File: config.mk
export PLATFORM = ihp-sg13g2
export DESIGN_NAME = display_scan_flat
export DESIGN_NICKNAME = d
export VERILOG_FILES = /design/src/rtl/display_scan_pkg.sv /design/src/rtl/display_scan_if.sv /design/src/rtl/display_scan_display.sv /design/src/rtl/display_scan.sv /design/src/flat_wrapper.sv
export SDC_FILE = /design/constraint.sdc
export NUM_CORES = 1
export LEC_CHECK = 0
export BUFFER_PORTS_ARGS = -buffer_cell sg13g2_buf_4
export CAP_MARGIN = 20
export CORE_AREA = 17 17 154 157
export CTS_CLUSTER_SIZE = 8
export DETAILED_ROUTE_END_ITERATION = 8
export DIE_AREA = 0 0 171 174
export HOLD_SLACK_MARGIN = 0.1
export SLEW_MARGIN = 10
export SYNTH_ARGS = -nofsm -noshare
export SYNTH_HDL_FRONTEND = slang
export SYNTH_SLANG_ARGS = --single-unit
File: constraint.sdc
create_clock -name clk -period 2.2 [get_ports clk]
set_clock_uncertainty 0.2 [all_clocks]
set_input_delay 0.11 -clock clk [delete_from_list [all_inputs] [get_ports clk]]
set_output_delay 0.11 -clock clk [all_outputs]
set_load 0.05 [all_outputs]
File: src/rtl/display_scan_pkg.sv
// Shared constants, types and the segment decode for the display scanner.
package display_scan_pkg;

    localparam int NDIG = 8;

    typedef logic [3:0] code_t;
    typedef logic [6:0] seg_t;

    localparam code_t CODE_L     = 4'hA;
    localparam code_t CODE_C     = 4'hB;
    localparam code_t CODE_BLANK = 4'hC;
    localparam code_t CODE_P     = 4'hD;
    localparam code_t CODE_N     = 4'hE;
    localparam code_t CODE_A     = 4'hF;

    localparam seg_t SEG_ZERO = 7'b1111110;

    // Team glyph table, segments ordered {a,b,c,d,e,f,g}, active-high.
    function automatic seg_t seg_decode(input code_t c);
        seg_t s;
        case (c)
            4'h0:       s = 7'b1111110;
            4'h1:       s = 7'b0110000;
            4'h2:       s = 7'b1101101;
            4'h3:       s = 7'b1111001;
            4'h4:       s = 7'b0110011;
            4'h5:       s = 7'b1011011;
            4'h6:       s = 7'b1011111;
            4'h7:       s = 7'b1110000;
            4'h8:       s = 7'b1111111;
            4'h9:       s = 7'b1111011;
            CODE_L:     s = 7'b0001110;
            CODE_C:     s = 7'b1001110;
            CODE_BLANK: s = 7'b0000000;
            CODE_P:     s = 7'b1100111;
            CODE_N:     s = 7'b1110110;
            default:    s = 7'b1110111; // CODE_A
        endcase
        return s;
    endfunction

endpackage

File: src/rtl/display_scan_if.sv
// Load/data bus and display outputs of the scanner.
interface display_scan_if;
    import display_scan_pkg::*;

    logic        load;
    logic [31:0] data;
    logic [7:0]  blink_mask;
    logic        lz_en;
    seg_t        seg;
    logic [7:0]  an;
    logic        frame;

    modport master (
        output load, data, blink_mask, lz_en,
        input  seg, an, frame
    );

    modport slave (
        input  load, data, blink_mask, lz_en,
        output seg, an, frame
    );
endinterface

File: src/rtl/display_scan_display.sv
// Registered segment decoder; its output lines up with the registered an.
module display_scan_display
    import display_scan_pkg::*;
(
    input  logic  clk,
    input  logic  reset,
    input  code_t num,
    output seg_t  seg
);

    // Decode the selected code one cycle after selection.
    always_ff @(posedge clk) begin
        if (reset) seg <= SEG_ZERO;
        else       seg <= seg_decode(num);
    end

endmodule

File: src/rtl/display_scan.sv
// Eight-digit multiplexed 7-segment scanner with blink and leading-zero blanking.
module display_scan
    import display_scan_pkg::*;
#(
    parameter int DIV          = 50000,
    parameter int BLINK_FRAMES = 32
) (
    input logic          clk,
    input logic          reset,
    display_scan_if.slave bus
);

    localparam int CW = (DIV > 1) ? $clog2(DIV) : 1;
    localparam int FW = (BLINK_FRAMES > 1) ? $clog2(BLINK_FRAMES) : 1;

    logic [CW-1:0]          cnt;
    logic [2:0]             idx;
    logic [FW-1:0]          fcnt;
    logic                   phase;
    logic [NDIG-1:0][3:0]   digits;
    logic [NDIG-1:0]        mask;
    logic [NDIG-1:0]        an;
    logic                   frame;
    logic                   tick;
    logic                   last;
    logic                   lead_zero;
    code_t                  num;
    seg_t                   seg;

    assign tick = (cnt == CW'(DIV - 1));
    assign last = tick && (idx == 3'd7);

    // Per-digit dwell counter; wraps on tick.
    always_ff @(posedge clk) begin
        if (reset)     cnt <= '0;
        else if (tick) cnt <= '0;
        else           cnt <= cnt + 1'b1;
    end

    // Digit index advances on tick, 3-bit wrap gives 7 -> 0.
    always_ff @(posedge clk) begin
        if (reset)     idx <= '0;
        else if (tick) idx <= idx + 3'd1;
    end

    // Frame counter and blink phase; phase starts visible and flips every BLINK_FRAMES scans.
    always_ff @(posedge clk) begin
        if (reset) begin
            fcnt  <= '0;
            phase <= 1'b1;
        end else if (last) begin
            if (fcnt == FW'(BLINK_FRAMES - 1)) begin
                fcnt  <= '0;
                phase <= ~phase;
            end else begin
                fcnt  <= fcnt + 1'b1;
            end
        end
    end

    // End-of-scan pulse.
    always_ff @(posedge clk) begin
        if (reset) frame <= 1'b0;
        else       frame <= last;
    end

    // Digit and blink-mask registers; load is independent of the scan position.
    always_ff @(posedge clk) begin
        if (reset) begin
            digits <= '0;
            mask   <= '0;
        end else if (bus.load) begin
            digits <= bus.data;
            mask   <= bus.blink_mask;
        end
    end

    // Anode enable registered from the same idx that feeds the decoder.
    always_ff @(posedge clk) begin
        if (reset) an <= 8'hFF;
        else       an <= ~(8'd1 << idx);
    end

    // True when the current digit and every more-significant digit are zero.
    always_comb begin
        lead_zero = 1'b1;
        for (int i = 0; i < NDIG; i++) begin
            if (i >= int'(idx) && digits[i] != 4'h0) lead_zero = 1'b0;
        end
    end

    // Code select: blink-off blanking wins, then leading-zero blanking, then the digit.
    always_comb begin
        num = digits[idx];
        if (!phase && mask[idx])                    num = CODE_BLANK;
        else if (bus.lz_en && idx != 3'd0 && lead_zero) num = CODE_BLANK;
    end

    display_scan_display display (
        .clk   (clk),
        .reset (reset),
        .num   (num),
        .seg   (seg)
    );

    assign bus.seg   = seg;
    assign bus.an    = an;
    assign bus.frame = frame;

endmodule

File: src/flat_wrapper.sv
// flat-port wrapper written by rule: the top's interface ports become plain ports
module display_scan_flat import display_scan_pkg::*;
#(
    parameter int DIV          = 50000,
    parameter int BLINK_FRAMES = 32
)
  (clk, reset, bus_load, bus_data, bus_blink_mask, bus_lz_en, bus_seg, bus_an, bus_frame);
  display_scan_if bus_i ();
  input logic clk;
  input logic reset;
  input wire logic [$bits(bus_i.load)-1:0] bus_load;
  input wire logic [$bits(bus_i.data)-1:0] bus_data;
  input wire logic [$bits(bus_i.blink_mask)-1:0] bus_blink_mask;
  input wire logic [$bits(bus_i.lz_en)-1:0] bus_lz_en;
  output wire logic [$bits(bus_i.seg)-1:0] bus_seg;
  output wire logic [$bits(bus_i.an)-1:0] bus_an;
  output wire logic [$bits(bus_i.frame)-1:0] bus_frame;
  assign bus_i.load = bus_load;
  assign bus_i.data = bus_data;
  assign bus_i.blink_mask = bus_blink_mask;
  assign bus_i.lz_en = bus_lz_en;
  assign bus_seg = bus_i.seg;
  assign bus_an = bus_i.an;
  assign bus_frame = bus_i.frame;
  display_scan #(.DIV(DIV), .BLINK_FRAMES(BLINK_FRAMES)) u_core (.clk(clk), .reset(reset), .bus(bus_i));
endmodule
# Word level (Yosys, flattened, before mapping)

Memory sizes are Yosys's and may differ from the RTL's. A register that Yosys moved wholly into a read port is not among the register bits.
Index checks and enable logic that the tools add are counted.

Word-level logic and storage cells: 71
Memory bits (read-only): 112
Memories: 1
Flip-flop bits (word level): 74
Bits of input ports: 44

$add $sub $neg: 3
Equal/unequal tests: 3
Muxes and demuxes: 15
Shift-type cells: 1
Order comparisons: 8
Bitwise operators: 2
Reduce and logical (&&, ||, !) cells: 23

Memories:

| memory          | depth | bits a word | read ports | clocked after memory_dff | write ports | RTL line               | source |
|---|---|---|---|---|---|---|---|
| (no name shown) | 16    | 7           | 1          | 1                        | 0           | display_scan_pkg.sv:21 | `case (c)` |

Operators with widths:

| kind                                                       | number |
|---|---|
| nonzero test 4 bit                                         | 8 |
| adder 16 x 1 -> 16 bit, second input constant              | 1 |
| == test 16 bit, second input constant                      | 1 |
| binary-select mux 4 bit (select 3 bit)                     | 1 |
| 2-to-1 mux 4 bit                                           | 3 |
| logical AND 1 bit                                          | 11 |
| >= comparator 3 bit, first input constant                  | 3 |
| 2-to-1 mux 1 bit                                           | 9 |
| NOT 8 bit                                                  | 1 |
| << shifter 1 x 3 -> 8 bit, first input constant            | 1 |
| >= comparator 1 x 3 -> 1 bit, first input constant         | 2 |
| >= comparator 2 x 3 -> 1 bit, first input constant         | 2 |
| adder 5 x 1 -> 5 bit, second input constant                | 1 |
| == test 5 bit, second input constant                       | 1 |
| 2-to-1 mux 5 bit                                           | 1 |
| less-than comparator 3 x 4 -> 1 bit, second input constant | 1 |
| adder 3 x 1 -> 3 bit, second input constant                | 1 |
| binary-select mux 1 bit (select 3 bit)                     | 1 |
| == test 3 bit, second input constant                       | 1 |
| nonzero test 3 bit                                         | 1 |
| AND reduction 2 bit                                        | 1 |
| OR reduction 2 bit                                         | 1 |
| logical NOT 1 bit                                          | 1 |
| NOT 1 bit                                                  | 1 |

# Logic depth before layout (Yosys ltp)

Gate-level depths: netlist of run 1.

Word-level depth: 13
Gate-level depth with buffers: 9
Depth with buffers taken out: 7

# By module

From an unflattened synthesis of run 1, not the netlist that was laid out.

Cells, all modules: 419
Area total of the unflattened synthesis: 7506.1 µm²

By module, submodules not included:

| module               | cells an instance | area each (µm²) | times used |
|---|---|---|---|
| display_scan         | 374               | 6765.9          | 1 |
| display_scan_display | 45                | 740.2           | 1 |

# Worst setup path before layout of run 1

No wires, ideal clock.

Path type: reg-to-reg
Start: reg u_core.idx[1]
End: reg u_core.display.seg[6]
Setup time: 0.118 ns
Arrival: 1.244 ns
Buffers on the path: 2
Path slack: 0.638 ns
Cell stages (with the launch flop): 10
Path through: dfrbpq_1 > buf_4 > mux4_1 > nand2b_1 > o21ai_1 > buf_1 > or3_1 > nand4_1 > o21ai_1 > a21o_1

Word-level cells in the longest chain between the ends: 13
Elaborated cells between the ends (all ways): 32
Classes of those cells: order compare (7); mux (14); reduce/logical (11)

Ends and longest elaborated chain:

| element                        | RTL line                  | source |
|---|---|---|
| from (decl)                    | display_scan.sv:17        | `logic [2:0] idx;` |
| from (signal assigned)         | display_scan.sv:43        | `else if (tick) idx <= idx + 3'd1;` |
| >= comparator 1 x 3 -> 1 bit   | display_scan.sv:88        | `if (i >= int'(idx) && digits[i] != 4'h0) lead_zero = 1'b0;` |
| logical AND 1 bit              | display_scan.sv:88        |  |
| 2-to-1 mux 1 bit (8 in series) | display_scan.sv:88        |  |
| logical AND 1 bit              | display_scan.sv:96        | `else if (bus.lz_en && idx != 3'd0 && lead_zero) num = CODE_BLANK;` |
| 2-to-1 mux 4 bit               | display_scan.sv:96        |  |
| 2-to-1 mux 4 bit (*)           | display_scan.sv:95        | `if (!phase && mask[idx]) num = CODE_BLANK;` |
| to (decl)                      | display_scan_display.sv:8 | `output seg_t seg` |

Every way passes the cells marked *; elsewhere a longest branch is shown, timed or not. The select of a mux whose other input is x is not followed.
A chain may end at the register's enable or synchronous reset.

# Worst setup path after layout of run 1

Start: reg u_core.idx[1]
End: reg u_core.display.seg[0]

The elaborated chain is that of the path after synthesis.

==> results.md, run 1 <==
* Net Switching at about 0.54 mW
* Leak at 560 nW
* Avg Synthesized Cell Area at approximately 18 um2
* Setup TNS at 0 ns
* DP Wirelength at 9960 um
* Count of cell types in the netlist at 32
* Antenna violations before repair at 0
* PortBufs at 59
* Sequential share of the synthesized area at 0.544
* Highest Clock Rate at 509 MHz
* IR drop worst, VDD at 7.50 mV
* Number of synthesized register bits at 81
* GP Congestion at roughly 0.5
* Core Area at 0.0186 mm2
* Final Hold Fails at 0
* Combinational power share at 0.097
* Failing checks: max-fanout violations
* Critical Path End Type: register
* HP Class: register to register
* Tap cells at 0
* CTS Buf Count at 17
* Via count at 3505
* Initial Util at 0.393
* Fin util at 0.589
* Slew headroom at 0.871
* Sink Count at 81
* Crit Path Category: register to register
* CP required at ~2.2 ns
* Root Buffer: buf_4
* DR vias/cell at 5.04
* Final Critical Period at roughly 2.0 ns
* PD cells at ~300 mW/mm2
* H-tree Lvls at 4
* Clock-pin slew on the worst setup and hold paths at approximately 0.03 ns
* Die Area at 0.0298 mm2
* Routed Antenna Nets at 0
* # diodes at 0
* Largest net degree at the start of global routing at 17
* Worst skew pair latency at 0.33 ns
* Drt total wl at roughly 14000 um
* NumNets Final at 727
* Max-cap viol count at 0
* Post-Syn Instances at between 400 and 500
* Sw frac at 0.161
* Die Span X at roughly 170 um
* Area Overhead vs Synth at 49.8%
* RSZ-0062 raised after global routing: false
* WP data arrival at between 1.5 and 2 ns
* Finished Cell Area at 0.0109 mm2
* Worst Path Max Fanout at 8
* Status: complete, but fails checks
* Share of post-route cells with drive strength above 1 at 0.119
* Final worst path period share at 0.893
* Avg WL per Cell at 20.6 um
* Max Slew Vio Count at 0
* Worst Setup Start Kind: register
* # DRC at 0
* Mapped cell area at about 0.0073 mm2
* Chip height at between 150 and 200 um
* Least-Margin Pin Slew at between 0.3 and 0.4 ns
* Endpoints failing setup at 0
* All-Layer GR Usage at 0.0680
* Placement Rows at 36
* Global-route wire length before repair at between 20000 and 25000 um
* Ys Warns at 1
* Total Power at 3.32 mW
* Pins over their fanout limit at 1
* Initial drt markers at 103
* Number of global-route vias before repair at 3730
* # IOs at 60
* Placed Area at 0.00874 mm2
* Clk network pwr share at 0.289
* First-pass DRT Iterations at 4
* CTS tree: built
* Sequential power share at 0.614
* P_int at 2.78 mW
* Hold WS at roughly 0.11 ns
* Longest Clk Path Bufs at 2
* Global route overflow at 0
[Yosys cell counts]
master | number | area, um2
a21o_1 | 6 | 76.2
a21oi_1 | 45 | 408
a221oi_1 | 1 | 14.5
a22oi_1 | 4 | 43.4
and2_1 | 5 | 45.4
and2_2 | 2 | 21.8
and4_1 | 2 | 29.0
buf_1 | 23 | 167
buf_2 | 2 | 18.1
buf_4 | 2 | 29.0
buf_8 | 1 | 23.6
dfrbpq_1 | 81 | 3970
inv_1 | 6 | 32.7
mux2_1 | 1 | 18.1
mux4_1 | 9 | 343
nand2_1 | 63 | 457
nand2b_1 | 47 | 426
nand3_1 | 16 | 145
nand4_1 | 6 | 65.3
nor2_1 | 33 | 240
nor2_2 | 2 | 21.8
nor2b_1 | 7 | 63.5
nor3_1 | 3 | 27.2
nor3_2 | 2 | 32.7
nor4_1 | 9 | 98.0
o21ai_1 | 8 | 72.6
or2_1 | 1 | 9.07
or3_1 | 1 | 12.7
or4_1 | 1 | 14.5
tiehi | 1 | 7.26
xnor2_1 | 11 | 160
xor2_1 | 14 | 203
[sequential cells by signal, summed over array words and instances (netlist names)]
| register | count |
|---|---|
| u_core.bus.an | 8 |
| u_core.bus.frame | 1 |
| u_core.cnt | 16 |
| u_core.digits | 32 |
| u_core.display.seg | 7 |
| u_core.fcnt | 5 |
| u_core.idx | 3 |
| u_core.mask | 8 |
| u_core.phase | 1 |
[worst max-delay path: stages, from the launching register on]
cell and delay [ns]:
dfrbpq_1 0.32, buf_4 0.23, buf_1 0.16, nor2_1 0.11, nand3_1 0.06, nand3_1 0.28, nor2_2 0.18, xnor2_1 0.12
a22oi_1 0.08, nor3_1 0.09
[through the flow]
step                instances  setup WS, ns
detailed placement        559         0.281
CTS                       696         0.260
floorplan                 495         0.638
global route              696        0.0905
finish                    696         0.236
global placement          559         0.385
[worst paths after layout]
| check | start | end | slack [ns] | cells past startpoint |
|---|---|---|---|---|
| min reg2reg | u_core.mask[2]$_SDFFE_PP0P_ | u_core.mask[2]$_SDFFE_PP0P_ | 0.11 | 2 |
| max | u_core.idx[1]$_SDFFE_PP0P_ | u_core.display.seg[0]$_SDFF_PP0_ | 0.24 | 9 |
| max reg2reg | u_core.idx[1]$_SDFFE_PP0P_ | u_core.display.seg[0]$_SDFF_PP0_ | 0.24 | 9 |
| min | u_core.mask[2]$_SDFFE_PP0P_ | u_core.mask[2]$_SDFFE_PP0P_ | 0.11 | 2 |
[power groups by stage]
stage               registers [mW]  logic (mW)  clock network [mW]
finish                        2.04       0.323               0.959
detailed placement            2.06       0.203                   0
CTS                           2.04       0.315               0.989
floorplan                     2.06       0.112                   0
global placement              2.06       0.199                   0
global route                  2.04       0.350                1.06
[cells by family after synthesis]
group,Yosys count,share of synthesized area
simple gates,200,0.234
flops,81,0.544
compound gates,64,0.0843
buf+inv,34,0.0371
xor+xnor,25,0.0498
mux,10,0.0495
other cells,1,0.000995
[layer usage]
metal / GRT usage / wire [um] / share of wire
Metal2: 0.181 / 8440 / 0.59
Metal3: 0.0992 / 5720 / 0.40
Metal4: 0.000297 / 179 / 0.012
Metal5: 0 / 6 / 0.00042
[layout make-up]
class                           count  area (um2)
Clock inverter                     15        81.6
Fill cell                         953        7620
Multi-Input combinational cell    299        3050
Timing Repair Buffer              197        2820
Inverter                            6        32.7
Clock buffer                       17         392
Sequential cell                    81        3970
Tie cell                           81         588
[timing repair]
action                                 in CTS  in global routing
endpoints found under the hold margin      66                  0
setup buffers                               0                  0
setup endpoints to repair                   0                  0
resized for setup                           0                  0
hold buffers                              105                  0
[layout by cell type (no fill, tap or decap), types with 5 or more instances in the layout]
cell type	synthesis	routed
a21o_1	6	6
a21oi_1	45	45
and2_1	5	5
buf_1	23	32
buf_4	2	61
buf_8	1	16
dfrbpq_1	81	81
dlygate4sd3_1	0	105
inv_1	6	21
mux4_1	9	9
nand2_1	63	63
nand2b_1	47	47
nand3_1	16	16
nand4_1	6	6
nor2_1	33	33
nor2b_1	7	7
nor4_1	9	9
o21ai_1	8	8
tiehi	1	81
xnor2_1	11	11
xor2_1	14	14
(Power assumes the default switching activity.)
==> inputs of run 2 (changes only) <==
BUFFER_PORTS_ARGS = -buffer_cell sg13g2_buf_2   (was -buffer_cell sg13g2_buf_4)
CTS_BUF_LIST = sg13g2_buf_8   (was default)
==> results.md, run 2 (synthesis gave the netlist of run 1 again) <==
* Global route hottest layer: Metal2
* Cells on worst reg2reg path at 8 (-1)
* Commonest cells after routing, fill and taps aside: dfrbpq_1, tiehi, nand2_1
* Worst Path Max Fanout at 7 (-1)
* Crit Path Category: register to register
* DR vias/cell at 5.19 (+3.0%)
* Max-cap viol count at 0 (unchanged)
* Longest Clk Path Bufs at 2 (unchanged)
* Biggest regs: u_core.digits (32), u_core.cnt (16)
* Pins over their fanout limit at 1 (unchanged)
* Avg WL per Cell at 20.6 um (about the same)
* PD cells at 334 mW/mm2 (+9.9%)
* Core Area at 0.0186 mm2 (unchanged)
* Beginning of the worst hold path: bus_load
* Hold buffers post-CTS at 53 (-50%)
* NumNets Final at 675 (-7.2%)
* Setup bufs post-CTS at 0 (unchanged)
* Share of post-route cells with drive strength above 1 at 0.130 (+0.0112)
* Leak at 610 nW (+8.9%)
* Metal2 usage at 0.161 (-0.0200)
* First-pass DRT Iterations at 4 (unchanged)
* Root Buffer: buf_8
* CP dominant cell by count: o21ai_1
* Fin util at 0.527 (-0.0625)
* Die Area at 0.0298 mm2 (unchanged)
* Final Hold Fails at 0 (unchanged)
* GR Util Metal4 at 0.000297 (unchanged)
* Final worst path period share at 0.843 (-0.0495)
* Failing checks: max-fanout violations
* Worst skew pair latency at 0.23 ns (-0.10 ns)
* Number of global-route vias before repair at 3539 (-5.1%)
* Placement Rows at 36 (unchanged)
* Status: complete, but fails checks
* Drt total wl at 13300 um (-7.5%)
* # diodes at 0 (unchanged)
* Tap cells at 0 (unchanged)
* Multi-input logic area at 0.00305 mm2 (unchanged)
* Non-Filler Instances at 644 (-7.5%)
* Worst Setup Start Kind: register
* Chip height at 174 um (unchanged)
* Highest Clock Rate at 539 MHz (+5.9%)
* Sink Count at 81 (unchanged)
* Hold WS at 0.102 ns (-0.00620 ns)
* CP required at 2.12 ns (-0.07 ns)
* Critical Path End Type: register
* Post-CTS resize count at 0 (unchanged)
* Routed Antenna Nets at 0 (unchanged)
* Slew headroom at 0.878 (+0.00656)
* Max Slew Vio Count at 0 (unchanged)
* Least-Margin Pin Slew at 0.307 ns (-0.0164 ns)
* Worst path cell trace: buf_4 > mux4_1 > o21ai_1 > buf_1 > nand3_1 > nand4_1 > o21ai_1 > a21o_1
* WP data arrival at 1.77 ns (-0.19 ns)
* WHS Path Cells at 4 (+2)
* Largest Register: u_core.digits
* DP Wirelength at 10100 um (+1.1%)
* Initial Util at 0.393 (unchanged)
* Final WS setup at 0.345 ns (+0.109 ns)
* CTS tree: built
* HP Class: primary input to register
* # DRC at 0 (unchanged)
* All-Layer GR Usage at 0.0633 (-0.00473)
* Hold path endpoint: u_core.digits[24]$_SDFFE_PP0P_
* CTS Buf Count at 17 (unchanged)
* Antenna violations before repair at 0 (unchanged)
* Global-route wire length before repair at 21700 um (-8.6%)
* Area Overhead vs Synth at 33.9%
* Die Span X at 171 um (unchanged)
* DP Worst Slack at 0.366 ns (+0.0841 ns)
* Largest net degree at the start of global routing at 17 (unchanged)
* Max reg flops at 32 (unchanged)
* Endpoints failing setup at 0 (unchanged)
* # IOs at 60 (unchanged)
* CP Buf/Inv Count at 2 (unchanged)
* R2R Setup Slk at 0.34 ns (+0.11 ns)
* Critical R2R Launch: u_core.idx[1]$_SDFFE_PP0P_
* Setup TNS at 0 ns (unchanged)
* Filler cells at 1024 (+7.5%)
* Metal3 usage at 0.0983 (-0.000947)
* CP max-delay cell: dfrbpq_1
* RSZ-0062 raised after global routing: false
* Crit. Startpoint: u_core.idx[1]$_SDFFE_PP0P_
* IR drop worst, VDD at 5.77 mV (-23%)
* PortBufs at 59 (unchanged)
* GP Congestion at 0.511 (about the same)
* Final Critical Period at 1.86 ns (-0.109 ns)
* Global route overflow at 0 (unchanged)
* Top delay family on crit path: compound AO/OA/AOI/OAI gates
* H-tree Lvls at 4 (unchanged)
* Clock-pin slew on the worst setup and hold paths at 0.03 ns (about the same)
* Reg area at 0.00397 mm2 (unchanged)
* Max stage delay on crit path at 0.33 ns (about the same)
* Initial drt markers at 151 (+47%)
* Via count at 3340 (-4.7%)
* Placed insts at 559 (unchanged)
* Worst R2R End: u_core.display.seg[6]$_SDFF_PP1_
## run 2: cell count changes in the layout (fill, tap and decap cells not counted)
cell	delta
buf_2	+60
buf_8	+1
buf_4	-60
buf_1	-1
dlygate4sd3_1	-52
## run 2: area by class of cell
class                           instances  area share
Clock inverter                         15     0.00836
Clock buffer                           17      0.0410
Tie cell                               81      0.0602
Sequential cell                        81       0.406
Multi-Input combinational cell        299       0.312
Inverter                                6     0.00334
Timing Repair Buffer                  145       0.169
## run 2: where the power goes
group	internal [mW]	total [mW]	switching, mW
combinational	0.132	0.243	0.111
sequential	2.02	2.04	0.0233
clock	0.583	0.980	0.397
total	2.73	3.26	0.531
## run 2: worst reg2reg max path, stage by stage, from the launching register on
cell and delay (ns):
dfrbpq_1 0.33, buf_4 0.20, mux4_1 0.23, o21ai_1 0.26, buf_1 0.18, nand3_1 0.09, nand4_1 0.07, o21ai_1 0.05
a21o_1 0.12
## run 2: worst max-delay path by stage
stage / endpoint / cells after the start
2_1_floorplan: u_core.display.seg[6]$_SDFF_PP1_ / 9
5_1_grt: u_core.display.seg[3]$_SDFF_PP1_ / 8
4_1_cts: u_core.display.seg[6]$_SDFF_PP1_ / 8
3_3_place_gp: u_core.display.seg[6]$_SDFF_PP1_ / 8
3_5_place_dp: u_core.display.seg[6]$_SDFF_PP1_ / 8
6_report: u_core.display.seg[6]$_SDFF_PP1_ / 8
## run 2: metal layers
layer   routed length [um]  part of all wire
Metal4                 324             0.024
Metal3                5600              0.42
Metal5                   0                 0
Metal2                7350              0.55
## run 2: through the flow
stage	area, um2	total power, mW
4_1_cts	9770	3.29
3_5_place_dp	8420	2.24
6_report	9770	3.26
2_1_floorplan	7870	2.18
3_3_place_gp	8420	2.24
5_1_grt	9770	3.38
==> inputs of run 3 (changes only) <==
ABC_AREA = 1   (was default)
CORE_AREA = 17 17 152 155   (was 17 17 154 157)
DIE_AREA = 0 0 169 172   (was 0 0 171 174)
clock period = 1.85 ns   (was 2.2 ns; I/O delays follow)
==> results.md, run 3 <==
* Leak at 589 nW (-3.3%)
* Max-cap viol count at 0 (unchanged)
* Multi-input logic area at 0.00259 mm2 (-15%)
* Sink Count at 81 (unchanged)
* CP Buf/Inv Count at 7 (+5)
* Commonest cells after routing, fill and taps aside: inv_1, tiehi, dfrbpq_1
* Wl on Metal2 at 7760 um (+5.6%)
* Metal4 WL post-DR at 410 um (+27%)
* Routed Antenna Nets at 0 (unchanged)
* Top delay family on crit path: buffers and inverters
* HP Class: register to register
* Count of cell types in the netlist at 27 (-16%)
* Post-Syn Instances at 472 (+14%)
* Synth area leader: dfrbpq_1
* Cells on worst reg2reg path at 16 (+8)
* Crit Path Category: primary input to register
* Synth area leaders: dfrbpq_1, a21oi_1, o21ai_1, inv_1, nand2_1
* Reg area at 0.00397 mm2 (about the same)
* Max Slew Vio Count at 0 (unchanged)
* DP Wirelength at 10500 um (+4.5%)
* CP dominant cell by count: buf_2
* CTS tree: built
* Global-route wire length before repair at 23000 um (+6.0%)
* Chip height at 172 um (-1.1%)
* RSZ-0062 raised after global routing: false
* GP Congestion at 0.500 (-2.0%)
* Initial drt markers at 168 (+11%)
* Avg Synthesized Cell Area at 15.1 um2 (-14%)
* Ys Warns at 1 (unchanged)
* Failing checks: max-fanout violations
* Pins over their fanout limit at 1 (unchanged)
* # DRC at 0 (unchanged)
* Final Hold Fails at 0 (unchanged)
* Share of post-route cells with drive strength above 1 at 0.137 (+0.00644)
* Longest Clk Path Bufs at 2 (unchanged)
* Filler cells at 1040 (+1.6%)
* IR drop worst, VDD at 5.27 mV (-8.6%)
* Clock-pin slew on the worst setup and hold paths at 0.03 ns (about the same)
* Avg WL per Cell at 19.6 um (-4.9%)
* Number of synthesized register bits at 81 (unchanged)
* R2R Setup Slk at 0.14 ns (-0.20 ns)
* Die Span X at 169 um (-1.2%)
* All-Layer GR Usage at 0.0692 (+0.00593)
* Worst path cell trace: dlygate4sd3_1 > buf_2 > buf_1 > inv_1 > buf_2 > buf_2 > o21ai_1 > dlygate4sd3_1 > a21oi_1
* Biggest regs: u_core.digits (32), u_core.cnt (16)
* Antenna violations before repair at 0 (unchanged)
* Largest Register: u_core.digits
* Metal3 routed WL at 5860 um (+4.7%)
* Worst Setup Start Kind: primary input
* PD cells at 401 mW/mm2 (+20%)
* Placed Area at 0.00831 mm2 (-1.3%)
* Primary FF master, synth: dfrbpq_1
* Area Overhead vs Synth at 37.4%
* CTS Buf Count at 17 (unchanged)
* Count leader, synth: dfrbpq_1
* WHS Path Cells at 2 (-2)
* Status: complete, but fails checks
* Global route overflow at 0 (unchanged)
* Worst Path Max Fanout at 8 (+1)
* # diodes at 0 (unchanged)
* Synth cell count leaders: dfrbpq_1, inv_1, a21oi_1, nand2_1, o21ai_1
* Least-Margin Pin Slew at 0.239 ns (-0.0680 ns)
* Placement Rows at 36 (unchanged)
* CP max-delay cell: dlygate4sd3_1
* Final worst path period share at 0.937
* Via count at 3755 (+12%)
* CP required at 1.76 ns (-0.36 ns)
* Root Buffer: buf_8
* Tap cells at 0 (unchanged)
* Cell count along the critical path at 9 (+1)
* Highest Clock Rate at 577 MHz
* Final Critical Period at 1.73 ns
* Mapped cell area at 0.00712 mm2 (-2.4%)
* Largest net degree at the start of global routing at 17 (unchanged)
* Number of global-route vias before repair at 3837 (+8.4%)
* Max stage delay on crit path at 0.39 ns (+0.06 ns)
* First-pass DRT Iterations at 4 (unchanged)
* WP data arrival at 1.64 ns (-0.13 ns)
* Die Area at 0.0291 mm2 (-2.3%)
* Critical Path End Type: register
* Sequential share of the synthesized area at 0.557 (+0.0132)
* Finished Cell Area at 0.00978 mm2 (+0.13%)
* DR vias/cell at 5.24 (+1.1%)
* Final WS setup at 0.116 ns (-0.229 ns)
* Most common library cell in the layout ignoring fill and taps: inv_1
* Initial Util at 0.389 (-0.00381)
* Synth top area share at 0.557 (+0.0132)
* # IOs at 60 (unchanged)
* NumNets Final at 747 (+11%)
* Max reg flops at 32 (unchanged)
* Drt total wl at 14000 um (+5.7%)
* PortBufs at 59 (unchanged)
* Total Power at 3.92 mW (+20%)
* Setup TNS at 0 ns (unchanged)
* DP Worst Slack at 0.0396 ns (-0.326 ns)
* Endpoints failing setup at 0 (unchanged)
* Slew headroom at 0.905 (+0.0271)
* H-tree Lvls at 4 (unchanged)
* Core Area at 0.0183 mm2 (-1.4%)
* Worst skew pair latency at 0.23 ns (about the same)
run 3: timing repair:
| item | 4_1_cts | 5_1_grt |
|---|---|---|
| resized for setup | 0 | 13 |
| endpoints found under the hold margin | 56 | 0 |
| hold buffers | 55 | 0 |
| endpoints found under the setup margin | 0 | 17 |
| setup buffers | 0 | 7 |
run 3: metal layers:
metal	vias up	track usage	part of all wire
Metal1	2014	-	-
Metal2	1647	0.180	0.55
Metal3	92	0.106	0.42
Metal4	2	0.000802	0.029
Metal5	-	0	0.00014
run 3: worst paths after layout:
path                                      start                          endpoint
setup / recovery                          reset     u_core.digits[7]$_SDFFE_PP0P_
hold / removal    u_core.digits[1]$_SDFFE_PP0P_     u_core.digits[1]$_SDFFE_PP0P_
hold reg to reg   u_core.digits[1]$_SDFFE_PP0P_     u_core.digits[1]$_SDFFE_PP0P_
setup reg to reg     u_core.idx[0]$_SDFFE_PP0P_  u_core.display.seg[5]$_SDFF_PP1_
run 3: kinds of logic after synthesis:
family | after synthesis | synth area share
AND/OR/NAND/NOR | 178 | 0.209
AO/OA/AOI/OAI | 115 | 0.151
buffers and inverters | 96 | 0.0800
flip-flops | 81 | 0.557
XOR/XNOR | 1 | 0.00204
other | 1 | 0.00102
run 3: through the flow:
step / instances / hold slack [ns] / utilization
floorplan: 552 / -0.00804 / -
global placement: 622 / 0.0607 / 0.454
detailed placement: 622 / 0.0640 / 0.454
CTS: 709 / 0.106 / 0.530
global route: 716 / 0.128 / 0.535
finish: 716 / 0.0982 / 0.535
run 3: power breakdown:
part,switching [mW],internal [mW]
Sequential,0.0264,2.41
Clock,0.478,0.693
Combinational,0.160,0.148
run 3: final cells by class:
cell class | count | share of cell area
inverter | 76 | 0.0430
multi-input combinational | 294 | 0.265
timing repair buffer | 152 | 0.176
clock buffer | 17 | 0.0410
clock inverter | 15 | 0.00835
sequential | 81 | 0.406
tie | 81 | 0.0601
run 3: worst min-delay path, stage by stage (launching register included):
cell and delay, ns:
dfrbpq_1 0.17, inv_1 0.04, a21oi_1 0.06
